**src/rtl/pulse_stretcher.sv**
```systemverilog
// Stretches one-cycle event pulses to HIGH_CYC-wide levels separated by GAP_CYC low cycles,
// queueing overlapping events. Define PSTRETCH_OVF_EN to add the sticky ovf flag and ovf_clr.
module pulse_stretcher #(
    parameter int HIGH_CYC = 4,
    parameter int GAP_CYC  = 2,
    parameter int PEND_W   = 3
) (
    input  logic              clk,
    input  logic              reset,
    input  logic              pulse,
`ifdef PSTRETCH_OVF_EN
    input  logic              ovf_clr,
    output logic              ovf,
`endif
    output logic              stretch,
    output logic              busy,
    output logic [PEND_W-1:0] pend_cnt
);

    localparam int MAXC = (HIGH_CYC > GAP_CYC) ? HIGH_CYC : GAP_CYC;
    localparam int CW   = $clog2(MAXC + 1);
    localparam logic [CW-1:0]     HIGH_LD  = CW'(HIGH_CYC - 1);
    localparam logic [CW-1:0]     GAP_LD   = (GAP_CYC > 0) ? CW'(GAP_CYC - 1) : '0;
    localparam logic [PEND_W-1:0] PEND_MAX = '1;

    typedef enum logic [1:0] {IDLE, HIGH, GAP} state_t;

    state_t          state, state_nx;
    logic [CW-1:0]   cnt, cnt_nx;
    logic            inc, dec, gap_end;

    // Saturating queue update; an increment paired with a decrement always fits.
    function automatic logic [PEND_W-1:0] pend_next(input logic [PEND_W-1:0] p,
                                                    input logic inc_i, input logic dec_i);
        if (inc_i && !dec_i && p != PEND_MAX)
            return p + PEND_W'(1);
        if (dec_i && !inc_i)
            return p - PEND_W'(1);
        return p;
    endfunction

    always_comb begin
        gap_end = (cnt == '0) &&
                  ((state == GAP) || (state == HIGH && GAP_CYC == 0));
        state_nx = state;
        cnt_nx   = cnt;
        inc      = 1'b0;
        dec      = 1'b0;
        if (gap_end) begin
            if (pend_cnt != '0) begin
                state_nx = HIGH;
                cnt_nx   = HIGH_LD;
                dec      = 1'b1;
                inc      = pulse;
            end else if (pulse) begin
                state_nx = HIGH;
                cnt_nx   = HIGH_LD;
            end else begin
                state_nx = IDLE;
                cnt_nx   = '0;
            end
        end else begin
            case (state)
                IDLE: begin
                    if (pulse) begin
                        state_nx = HIGH;
                        cnt_nx   = HIGH_LD;
                    end
                end
                HIGH: begin
                    inc = pulse;
                    if (cnt == '0) begin
                        state_nx = GAP;
                        cnt_nx   = GAP_LD;
                    end else begin
                        cnt_nx = cnt - CW'(1);
                    end
                end
                GAP: begin
                    inc    = pulse;
                    cnt_nx = cnt - CW'(1);
                end
                default: begin
                    state_nx = IDLE;
                    cnt_nx   = '0;
                end
            endcase
        end
    end

    always_ff @(posedge clk) begin
        if (reset) begin
            state    <= IDLE;
            cnt      <= '0;
            stretch  <= 1'b0;
            busy     <= 1'b0;
            pend_cnt <= '0;
        end else begin
            state    <= state_nx;
            cnt      <= cnt_nx;
            stretch  <= (state_nx == HIGH);
            busy     <= (state_nx != IDLE);
            pend_cnt <= pend_next(pend_cnt, inc, dec);
        end
    end

`ifdef PSTRETCH_OVF_EN
    logic drop;
    assign drop = inc && !dec && (pend_cnt == PEND_MAX);

    // Set has priority over clear so a drop is never lost.
    always_ff @(posedge clk) begin
        if (reset)
            ovf <= 1'b0;
        else if (drop)
            ovf <= 1'b1;
        else if (ovf_clr)
            ovf <= 1'b0;
    end
`endif

endmodule

```
**config.mk**
```make
export PLATFORM = asap7
export DESIGN_NAME = pulse_stretcher
export DESIGN_NICKNAME = d
export VERILOG_FILES = /design/src/rtl/pulse_stretcher.sv
export SDC_FILE = /design/constraint.sdc
export NUM_CORES = 1
export LEC_CHECK = 0
export ABC_AREA = 1
export ABC_CLOCK_PERIOD_IN_PS = 445
export CAP_MARGIN = 30
export CORE_AREA = 1 1 5.1 5.3
export CORNER = BC
export CTS_CLUSTER_SIZE = 10
export DETAILED_ROUTE_END_ITERATION = 8
export DIE_AREA = 0 0 6.1 6.3
export DONT_BUFFER_PORTS = 1
export GPL_TIMING_DRIVEN = 0
export PLACE_DENSITY = 0.87
export SYNTH_ARGS = -nofsm -noshare
export SYNTH_HDL_FRONTEND = slang
export SYNTH_SLANG_ARGS = --single-unit
```
**constraint.sdc**
```tcl
# times in ps, capacitances in fF
create_clock -name clk -period 445 [get_ports clk]
set_input_delay 22.25 -clock clk [delete_from_list [all_inputs] [get_ports clk]]
set_output_delay 22.25 -clock clk [all_outputs]
set_load 2 [all_outputs]
```
==> results of run 1 <==
==> metal layers <==
layer | up-vias | wire length, um | global-route usage [%]
M6 | 0 | 0 | 0
M5 | 0 | 4 | 1.63
M2 | 354 | 48 | 9.46
M4 | 6 | 10 | 2.06
M3 | 22 | 68 | 9.68
M7 | - | 0 | 0
M1 | 259 | - | -
==> placed cells by master, fill, tap and decap left out, types with 2 or more instances in the layout <==
cell | Yosys | routed
OAI21x1_ASAP7_75t_R | 5 | 5
XOR2x2_ASAP7_75t_R | 3 | 3
AO21x1_ASAP7_75t_R | 6 | 6
AOI21x1_ASAP7_75t_R | 8 | 8
AND2x2_ASAP7_75t_R | 2 | 2
DFFHQNx1_ASAP7_75t_R | 9 | 9
NOR2x2_ASAP7_75t_R | 3 | 3
BUFx2_ASAP7_75t_R | 1 | 5
NOR2x1_ASAP7_75t_R | 11 | 11
INVx1_ASAP7_75t_R | 12 | 12
NAND2x1_ASAP7_75t_R | 7 | 7
AND3x1_ASAP7_75t_R | 3 | 3
==> critical path, delay by kind of cell (launching register included) <==
kind                   cells  cell delay [ps]
buffers and inverters      2               22
AO/OA/AOI/OAI              1                9
flip-flops                 1               56
AND/OR/NAND/NOR            5               67
==> kinds of logic (layout without fill, tap and decap cells) <==
family	count (synthesis)	count (layout)	share of synthesized area, %
AOI/OAI and AO/OA	22	22	25.4
xor gates and xnor gates	3	3	5.05
adders and majority gates	1	1	1.38
buffers and inverters	17	21	10.4
DFF	9	9	27.5
and+or+nand+nor	28	28	30.3
==> per-stage QoR <==
step | hold WS (ps) | setup slack [ps] | std cells
2_1_floorplan | 37.9 | 287 | 80
3_3_place_gp | 40.0 | 281 | 110
3_5_place_dp | 40.3 | 278 | 110
4_1_cts | 9.06 | 279 | 114
5_1_grt | 8.67 | 273 | 114
6_report | 9.17 | 279 | 114
==> worst max path at each step <==
stage / to / slack [ps] / cells after the start
after floorplan: pend_cnt[1] / 287 / 10
after global placement: pend_cnt[1] / 281 / 8
after detailed placement: pend_cnt[1] / 278 / 8
after CTS: pend_cnt[0] / 279 / 8
after global routing: pend_cnt[0] / 273 / 8
final: pend_cnt[0] / 279 / 8
==> report_power, final <==
group | internal, W | switching (W) | leakage [nW] | total [W]
clock | 0.0000119 | 0.0000105 | 0.174 | 0.0000224
combinational | 0.0000169 | 0.0000241 | 4.54 | 0.0000410
sequential | 0.0000366 | 0.00000522 | 1.46 | 0.0000418
==> sequential cells by signal, indices dropped and copies added (netlist names) <==
name / cells
busy: 1
cnt: 3
pend_cnt: 3
state: 2
==> final cells by class <==
class / count / share of cell area [%]
inverter: 15 / 7.22
tap: 30 / 8.17
buffer: 2 / 2.04
clock buffer: 4 / 2.72
multi-input combinational: 54 / 55.3
sequential: 9 / 24.5
==> results.rst, run 1 <==
.. list-table::
   :header-rows: 1

   * - Metric
     - Value
   * - Area share of the largest cell type after synthesis
     - between 20% and 30%
   * - Port Buf Inserts
     - 0
   * - H-Tree Depth
     - 1
   * - Areal power density over the cells
     - between 9000 and 10000 mW/mm2
   * - Maximum fanout count along the critical path
     - 6
   * - Global route total overflow
     - 0
   * - Crit path largest cell delay
     - approximately 56 ps
   * - Total power draw
     - approximately 0.00011 W
   * - Num rows
     - 15
   * - Element type at the critical path start
     - flip-flop
   * - Via-per-instance ratio
     - around 5.6
   * - R2R setup slack
     - 279 ps
   * - Total of warnings raised by yosys
     - 1
   * - Area of the mapped netlist
     - ~9.5 um2
   * - Part of the cycle the worst path needs
     - ~37%
   * - Worst Max-Slew Pin Slew
     - roughly 48 ps
   * - Number of top-level pins
     - 8
   * - Setup violators final
     - 0
   * - Clock insertion delay at the later pin of the skew report
     - approximately 28 ps
   * - Most instantiated library cell after synthesis
     - INVx1_ASAP7_75t_R
   * - Synth cell count leaders
     - 12 x INVx1_ASAP7_75t_R, 11 x NOR2x1_ASAP7_75t_R, 9 x DFFHQNx1_ASAP7_75t_R
   * - Period minus WS final
     - between 150 and 200 ps
   * - Clock transition at the registers of the reported paths
     - around 13 ps
   * - Vias after detailed routing
     - between 600 and 700
   * - Sequential cell area
     - 2.62 um2
   * - Number of max-cap violations
     - 0
   * - Kind of end point of the critical path
     - flip-flop
   * - Crit-path slowest cell
     - DFFHQNx1_ASAP7_75t_R
   * - Final GP Congestion
     - just under 0.5
   * - Dominant cell type by area after synthesis
     - DFFHQNx1_ASAP7_75t_R
   * - Avg Synthesized Cell Area
     - roughly 0.12 um2
   * - Width of the die
     - 6.10 um
   * - Cells traversed along the worst timing path
     - NOR2x2 -> INVx3 -> NOR2x2 -> NAND2x2 -> INVx2 -> NOR2x2 -> NAND2x1 -> AOI21x1
   * - Area after DPL
     - roughly 10 um2
   * - Static leakage power
     - between 6 and 7 nW
   * - Multi-input gate area in the final layout
     - 5.92 um2
   * - Share of async-settable or async-resettable flops after synthesis
     - 0%
   * - Number of flip-flops and latches in the synthesized netlist
     - 9
   * - Postcts setup bufs
     - 0
   * - Fmax
     - around 6000 MHz
   * - Crit path from
     - state[1]
   * - Total CTS buffers
     - 3
   * - Antenna fix cells
     - 0
   * - Gr usage total
     - under 10%
   * - Syn Nets
     - 83
   * - Final Hold Vio Count
     - 0
   * - Dominant cells by area after synthesis
     - DFFHQNx1_ASAP7_75t_R 28%, NOR2x1_ASAP7_75t_R 10%, AOI21x1_ASAP7_75t_R 9.8%, NAND2x1_ASAP7_75t_R 6.4%, OAI21x1_ASAP7_75t_R 6.1%
   * - Hold-fix buffers at CTS
     - 0
   * - Number of cells on the worst reg-to-reg path
     - 8
   * - Number of antenna-violating nets in the routed design
     - 0
   * - Utilization after layout
     - between 60 and 70%
   * - Crit path kind
     - reg -> reg
   * - Main flop type after synthesis
     - DFFHQNx1_ASAP7_75t_R
   * - Sinks on Clock Net
     - 9
   * - Startpoint of the lowest-slack register-to-register path
     - state[1]
   * - Unrepaired setup endpoints after global routing
     - no
   * - Y dimension of the die
     - about 6.3 um
   * - Quantity of gates resized following cts
     - 0
   * - End of the worst register-to-register path
     - pend_cnt[0]
   * - Number of cells traversed by the worst hold path
     - 2
   * - Initial Util
     - 58.1%
   * - WL per Instance
     - between 1 and 1.5 um
   * - Initial DRT Pass Iterations
     - 1
   * - Cell area after layout
     - around 11 um2
   * - Number of different library cells in the post-synthesis netlist
     - 22
   * - CTS tree
     - built
   * - Final-stage net count
     - 88
   * - Slew Viols, Final
     - 0
   * - Area delta synth->final
     - 12.2%
   * - Number of filler instances in the final layout
     - 85
   * - Critical Path Most Common Cell
     - NOR2x2_ASAP7_75t_R
   * - Skew final
     - 1.26 ps
   * - Initial detailed-routing violation count
     - 0
   * - Cells after synthesis
     - 80
   * - Core region area
     - roughly 16 um2
   * - Peak supply drop
     - between 2 and 2.5 mV
   * - Hold Path Sink
     - busy
   * - Post-detailed-placement half-perimeter wirelength
     - between 100 and 150 um
   * - Total detailed-routing wirelength
     - between 100 and 150 um
   * - Required arrival time at the worst endpoint
     - between 400 and 500 ps
   * - Setup TNS
     - 0 ps
   * - Class of the worst hold path
     - in -> reg
   * - Run status
     - finished clean
   * - CP Data Arrival Time
     - between 150 and 200 ps
   * - Share of cells above drive strength 1
     - about 25%
   * - Vias in the first global route
     - just under 600
   * - Full die area
     - 38.4 um2
   * - DRC errors left
     - 0
   * - Max_slew headroom
     - 85.1%
   * - Max Buffers Root-to-Sink
     - 2
   * - Clock tree root driver cell
     - BUFx2_ASAP7_75t_R
   * - Hold path startpoint
     - reset
   * - Wire length of the first global-routing pass
     - about 230 um
   * - Largest net degree at the start of global routing
     - 9
   * - Seq/Total Area, Yosys
     - approximately 28%
(Power assumes the default switching activity.)
==> inputs of run 2 (changes only) <==
--- a/config.mk
+++ b/config.mk
@@ -6,7 +6,7 @@
 export NUM_CORES = 1
 export LEC_CHECK = 0
 export ABC_AREA = 1
-export ABC_CLOCK_PERIOD_IN_PS = 445
+export ABC_CLOCK_PERIOD_IN_PS = 160
 export CAP_MARGIN = 30
 export CORE_AREA = 1 1 5.1 5.3
 export CORNER = BC
==> constraint.sdc (replaced) <==
# times in ps, capacitances in fF
create_clock -name clk -period 160 [get_ports clk]
set_input_delay 8 -clock clk [delete_from_list [all_inputs] [get_ports clk]]
set_output_delay 8 -clock clk [all_outputs]
set_load 2 [all_outputs]
==> run 2 against run 1 <==
Non-clock buffer count grew 10. Worst setup slack got worse by 280 ps. Final cell count is 8.8% higher. Critical path type unchanged. Critical endpoint unchanged. Largest cell class unchanged. Largest power group is now combinational cells. Highest routed layer unchanged.
==> results.rst, run 2 (same netlist as run 1, synthesis figures left out) <==
.. list-table::
   :header-rows: 1

   * - Metric
     - Value
   * - Area delta synth->final
     - 21.3%
   * - R2R setup slack
     - about 0.015 ps
   * - Full die area
     - 38.4 um2
   * - H-Tree Depth
     - 1
   * - Static leakage power
     - about 7 nW
   * - Global route total overflow
     - 0
   * - Clock transition at the registers of the reported paths
     - about 14 ps
   * - Element type at the critical path start
     - flip-flop
   * - Peak supply drop
     - roughly 6 mV
   * - Share of total power in sequential cells
     - 37.3%
   * - Final Hold Vio Count
     - 0
   * - Largest net degree at the start of global routing
     - 9
   * - Placement-stage worst setup slack
     - -6.85 ps
   * - Core region area
     - between 15 and 20 um2
   * - Crit path kind
     - reg -> reg
   * - Largest regs
     - cnt x3, pend_cnt x3, state x2
   * - Crit path largest cell delay
     - slightly below 40 ps
   * - Kind of end point of the critical path
     - flip-flop
   * - Num rows
     - 15
   * - Number of cells traversed by the worst hold path
     - 4
   * - CTS tree
     - built
   * - Crit-path slowest cell
     - DFFHQNx1_ASAP7_75t_R
   * - Number of cells on the worst reg-to-reg path
     - 9
   * - Period minus WS final
     - 160 ps
   * - CP Data Arrival Time
     - 179 ps
   * - Y dimension of the die
     - between 6 and 7 um
   * - Startpoint of the lowest-slack register-to-register path
     - state[0]
   * - Logic pwr share
     - about two fifths
   * - Unrepaired setup endpoints after global routing
     - yes
   * - Required arrival time at the worst endpoint
     - roughly 180 ps
   * - Number of top-level pins
     - 8
   * - DRC errors left
     - 0
   * - Vias after detailed routing
     - 710
   * - Skew final
     - 1.34 ps
   * - Cells traversed along the worst timing path
     - BUFx6f -> INVx6 -> NOR2x2 -> INVx3 -> OAI21x1 -> NOR2x1 -> NOR2x2 -> NAND2x1 -> AOI21x1
   * - Maximum fanout count along the critical path
     - 6
   * - Combined buffer and inverter count along the critical path
     - 3
   * - Max_slew headroom
     - a little under nine tenths
   * - Sinks on Clock Net
     - 9
   * - Slew Viols, Final
     - 0
   * - Fmax
     - 6250 MHz
   * - WL per Instance
     - 1.37 um
   * - Area after DPL
     - ~10 um2
   * - Sw Ratio
     - a little under two fifths
   * - Worst Max-Slew Pin Slew
     - 43.8 ps
   * - Class of the worst hold path
     - in -> reg
   * - Total detailed-routing wirelength
     - ~170 um
   * - Number of max-cap violations
     - 0
   * - Gr usage total
     - a little over 5%
   * - Width of the die
     - slightly above 6 um
   * - Most frequent cells in the layout
     - 12 x INVx1_ASAP7_75t_R, 11 x NOR2x1_ASAP7_75t_R, 8 x AOI21x1_ASAP7_75t_R, 8 x BUFx2_ASAP7_75t_R
   * - Max Buffers Root-to-Sink
     - 2
   * - Final-stage net count
     - 98
   * - Final GP Congestion
     - roughly 0.49
   * - Cell internal pwr
     - 0.000192 W
   * - Most common cell after layout, fill and taps aside
     - INVx1_ASAP7_75t_R
   * - Initial detailed-routing violation count
     - 0
   * - Part of the cycle the worst path needs
     - 100%
   * - Crit-path leading delay family
     - simple AND/OR/NAND/NOR gates
   * - Initial DRT Pass Iterations
     - 1
   * - Setup violators final
     - 0
   * - Initial Util
     - between 50% and 60%
   * - Total power draw
     - between 0.0003 and 0.0004 W
   * - Final worst slack
     - about 0.015 ps
   * - Share of cells above drive strength 1
     - a little over a third
   * - Total CTS buffers
     - 3
   * - Antenna fix cells
     - 0
   * - Port Buf Inserts
     - 0
   * - End of the worst register-to-register path
     - pend_cnt[0]
   * - Via-per-instance ratio
     - around 5.7
   * - Hold Path Sink
     - pend_cnt[2]
   * - Power spent charging and discharging nets
     - 0.000118 W
   * - Cell area after layout
     - about 12 um2
   * - Clock tree root driver cell
     - BUFx2_ASAP7_75t_R
   * - Part of the power in the clock network
     - between 20% and 30%
   * - Number of antenna-violating nets in the routed design
     - 0
   * - Run status
     - finished clean
   * - Vias in the first global route
     - just over 600
   * - Critical Path Most Common Cell
     - NOR2x2_ASAP7_75t_R
   * - Hold path startpoint
     - pulse
   * - Post-detailed-placement half-perimeter wirelength
     - about 110 um
   * - Areal power density over the cells
     - between 20000 and 30000 mW/mm2
   * - Clock insertion delay at the later pin of the skew report
     - 28 ps
   * - Wire length of the first global-routing pass
     - 250 um
run 2: cell types whose count changed in the layout (fill, tap and decap cells not counted):
cell and delta:
BUFx3_ASAP7_75t_R +7, BUFx2_ASAP7_75t_R +3, DFFHQNx1_ASAP7_75t_R -2, DFFHQNx2_ASAP7_75t_R +2
run 2: what timing repair did:
| action | 4_1_cts | 5_1_grt |
|---|---|---|
| cloned | 0 | 0 |
| hold endpoints to repair | 4 | 0 |
| hold buffers | 3 | 0 |
| resized for setup | 1 | 1 |
| endpoints found under the setup margin | 3 | 3 |
| pin swaps | 1 | 6 |
| setup buffers | 2 | 5 |
run 2: per-layer routing:
metal	global-route usage (%)	routed length (um)	up-vias
M1	-	-	278
M2	10.9	62	381
M3	10.0	88	43
M4	2.06	13	8
M5	1.74	6	0
M6	0	0	0
M7	0	0	-
run 2: layout make-up:
type / count / area, um2
Multi-Input combinational cell: 54 / 5.92
Clock buffer: 4 / 0.292
Buffer: 2 / 0.219
Inverter: 15 / 0.773
Sequential cell: 9 / 2.65
Timing Repair Buffer: 10 / 0.831
Tap cell: 30 / 0.875
Fill cell: 75 / 4.84
run 2: worst max path at each step:
stage / slack, ps / start / cells past startpoint / endpoint
after floorplan: 2 / state[0] / 10 / pend_cnt[1]
after global placement: -4 / state[1] / 8 / pend_cnt[1]
after detailed placement: -7 / state[1] / 8 / pend_cnt[1]
after CTS: 0.5 / pend_cnt[0] / 7 / pend_cnt[2]
after global routing: -4 / state[0] / 10 / pend_cnt[0]
final: 0.01 / state[0] / 9 / pend_cnt[0]
run 2: worst min-delay path: cells and delay by family:
family | cells | cell delay (ps)
AO/OA/AOI/OAI | 4 | 34
run 2: through the flow:
step / hold WS, ps / util, % / setup TNS, ps / std cells
global placement: 25.8 / 63.5 / -12.9 / 110
finish: 2.47 / 70.5 / 0 / 124
floorplan: 23.7 / - / 0 / 80
global route: 3.26 / 70.5 / -7.78 / 124
detailed placement: 26.1 / 63.5 / -19.9 / 110
CTS: 1.51 / 67.7 / 0 / 119
run 2: power by group through the flow:
| stage | Clock [W] | Combinational, W | Sequential [W] |
|---|---|---|---|
| after floorplan | 0 | 0.000107 | 0.000117 |
| after global placement | 0 | 0.000113 | 0.000119 |
| after detailed placement | 0 | 0.000114 | 0.000119 |
| after CTS | 0.0000632 | 0.000118 | 0.000117 |
| after global routing | 0.0000663 | 0.000135 | 0.000117 |
| final | 0.0000643 | 0.000131 | 0.000116 |
==> inputs of run 3 (changes only) <==
--- a/config.mk
+++ b/config.mk
@@ -6,7 +6,7 @@
 export NUM_CORES = 1
 export LEC_CHECK = 0
 export ABC_AREA = 1
-export ABC_CLOCK_PERIOD_IN_PS = 160
+export ABC_CLOCK_PERIOD_IN_PS = 150
 export CAP_MARGIN = 30
 export CORE_AREA = 1 1 5.1 5.3
 export CORNER = BC
==> constraint.sdc (replaced) <==
# times in ps, capacitances in fF
create_clock -name clk -period 150 [get_ports clk]
set_input_delay 7.5 -clock clk [delete_from_list [all_inputs] [get_ports clk]]
set_output_delay 7.5 -clock clk [all_outputs]
set_load 2 [all_outputs]
==> run 3 against run 2 <==
The run now ends with negative setup slack unresolved. Critical path depth grew 1. Worst setup slack lost 4.4 ps. Sequential share of layout area is the same. Clock skew grew 0.59 ps. Combinational power grew 5%. Via count shrank 5.4%. Register-to-register slack lost 4 ps. Final cell count is the same. Fmax grew 3.6%. Final area is the same. Die area is the same. Largest cell class unchanged.
==> results.rst, run 3 (same netlist as run 1, synthesis figures left out) <==
.. list-table::
   :header-rows: 1

   * - Metric
     - Value
   * - Num rows
     - 15
   * - H-Tree Depth
     - 1
   * - Wire length of the first global-routing pass
     - approximately 270 um
   * - Number of cells traversed by the worst hold path
     - 4
   * - Vias after detailed routing
     - 672
   * - Crit path kind
     - reg -> reg
   * - Core region area
     - 16.4 um2
   * - Hold slack
     - roughly 1.3 ps
   * - Initial Util
     - about 58%
   * - End of the worst register-to-register path
     - pend_cnt[2]
   * - Part of the cycle the worst path needs
     - 103%
   * - Number of antenna-violating nets in the routed design
     - 0
   * - Final-stage net count
     - 98
   * - Violated checks
     - negative setup slack
   * - DRC errors left
     - 0
   * - Max Buffers Root-to-Sink
     - 2
   * - Area delta synth->final
     - 21.3%
   * - Final GP Congestion
     - 0.494
   * - Worst Max-Slew Pin Slew
     - 42.0 ps
   * - Slew Viols, Final
     - 0
   * - Number of top-level pins
     - 8
   * - Peak supply drop
     - between 7 and 8 mV
   * - CP Data Arrival Time
     - between 150 and 200 ps
   * - Port Buf Inserts
     - 0
   * - Full die area
     - slightly below 40 um2
   * - Initial DRT Pass Iterations
     - 2
   * - Sinks on Clock Net
     - 9
   * - Initial detailed-routing violation count
     - 3
   * - Setup TNS
     - -13.9 ps
   * - Element type at the critical path start
     - flip-flop
   * - Skew final
     - ~1.9 ps
   * - Final worst slack
     - -4.40 ps
   * - Static leakage power
     - around 7.2 nW
   * - Largest regs
     - cnt x3, pend_cnt x3, state x2
   * - Areal power density over the cells
     - around 28000 mW/mm2
   * - Uppermost layer routed
     - M5
   * - Hold Path Sink
     - pend_cnt[2]
   * - Total CTS buffers
     - 3
   * - Period minus WS final
     - roughly 150 ps
   * - Setup violators final
     - 4
   * - Total detailed-routing wirelength
     - approximately 160 um
   * - WL per Instance
     - around 1.3 um
   * - Via-per-instance ratio
     - around 5.4
   * - Number of cells on the worst reg-to-reg path
     - 10
   * - Most frequent cells in the layout
     - 12 x INVx1_ASAP7_75t_R, 11 x NOR2x1_ASAP7_75t_R, 8 x AOI21x1_ASAP7_75t_R, 8 x BUFx2_ASAP7_75t_R
   * - Max_slew headroom
     - about 87%
   * - Length of routed M3 wiring
     - about 82 um
   * - Class of the worst hold path
     - in -> reg
   * - Post-detailed-placement half-perimeter wirelength
     - about 120 um
   * - Global route total overflow
     - 0
   * - Clock tree root driver cell
     - BUFx2_ASAP7_75t_R
   * - Hold path startpoint
     - pulse
   * - Unrepaired setup endpoints after global routing
     - yes
   * - Maximum fanout count along the critical path
     - 4
   * - Final Hold Vio Count
     - 0
   * - Most common cell after layout, fill and taps aside
     - INVx1_ASAP7_75t_R
   * - Startpoint of the lowest-slack register-to-register path
     - state[0]
   * - CTS tree
     - built
   * - Kind of end point of the critical path
     - flip-flop
   * - Fmax
     - between 6000 and 7000 MHz
   * - Gr usage total
     - ~5.7%
   * - Width of the die
     - 6.10 um
   * - Vias in the first global route
     - 663
   * - R2R setup slack
     - -4 ps
   * - Antenna fix cells
     - 0
   * - Required arrival time at the worst endpoint
     - between 150 and 200 ps
   * - Number of max-cap violations
     - 0
   * - Clock insertion delay at the later pin of the skew report
     - approximately 29 ps
   * - Share of cells above drive strength 1
     - 35.1%
   * - Run status
     - finished with violations
   * - Largest net degree at the start of global routing
     - 7
   * - Wire length on M2
     - about 58 um
   * - Clock transition at the registers of the reported paths
     - between 10 and 15 ps
   * - Wire length on M4
     - 12 um
   * - Y dimension of the die
     - ~6.3 um
run 3: cell counts in the layout (fill, tap and decap cells not counted):
Identical to the previous run, type by type.
run 3: worst max-delay path by stage:
stage,from,end,slack (ps),cells past startpoint
6_report,state[0],pend_cnt[2],-4,10
5_1_grt,state[0],pend_cnt[0],-10,10
4_1_cts,state[0],pend_cnt[1],-5,9
3_5_place_dp,state[0],pend_cnt[0],-16,10
3_3_place_gp,state[1],pend_cnt[1],-14,8
2_1_floorplan,state[0],pend_cnt[1],-8,10
run 3: cell type report:
class	instances	area (um2)
buffer	2	0.219
clock buffer	4	0.292
fill	71	4.84
inverter	15	0.773
multi-input combinational	54	5.92
sequential	9	2.65
tap	30	0.875
timing repair buffer	10	0.831
run 3: per-layer routing:
metal / vias up / track usage (%)
M1: 278 / -
M2: 352 / 11.4
M3: 36 / 11.5
M4: 6 / 2.52
M5: 0 / 2.18
M6: 0 / 0
M7: - / 0
run 3: through the flow:
| step | worst slack, ps | instance area [um2] | std cells | total power, W | utilization, % |
|---|---|---|---|---|---|
| after floorplan | -8.27 | 9.54 | 80 | 0.000240 | - |
| after global placement | -14.4 | 10.4 | 110 | 0.000247 | 63.5 |
| after detailed placement | -15.9 | 10.4 | 110 | 0.000249 | 63.5 |
| after CTS | -4.58 | 11.5 | 124 | 0.000328 | 70.4 |
| after global routing | -9.90 | 11.6 | 124 | 0.000338 | 70.5 |
| final | -4.40 | 11.6 | 124 | 0.000329 | 70.5 |
run 3: report_power, final:
part | internal [W] | switching [W] | total [W]
sequential | 0.000109 | 0.0000145 | 0.000124
combinational | 0.0000601 | 0.0000769 | 0.000137
clock | 0.0000353 | 0.0000332 | 0.0000685
total | 0.000205 | 0.000125 | 0.000329
run 3: critical path, stage by stage, from the launching register on:
cell and delay [ps]:
DFFHQNx1_ASAP7_75t_R 38, BUFx6f_ASAP7_75t_R 18, INVx6_ASAP7_75t_R 7, NOR2x2_ASAP7_75t_R 9, INVx3_ASAP7_75t_R 10, NOR2x2_ASAP7_75t_R 12
NAND2x2_ASAP7_75t_R 13, INVx2_ASAP7_75t_R 11, NOR2x2_ASAP7_75t_R 10, NAND2x1_ASAP7_75t_R 8, AOI21x1_ASAP7_75t_R 9
run 3: repair_timing:
action,in CTS,in global routing
setup buffers,7,0
hold buffers,3,0
endpoints found under the hold margin,4,0
endpoints found under the setup margin,3,4
gates resized for setup,1,1
pin swaps,4,3
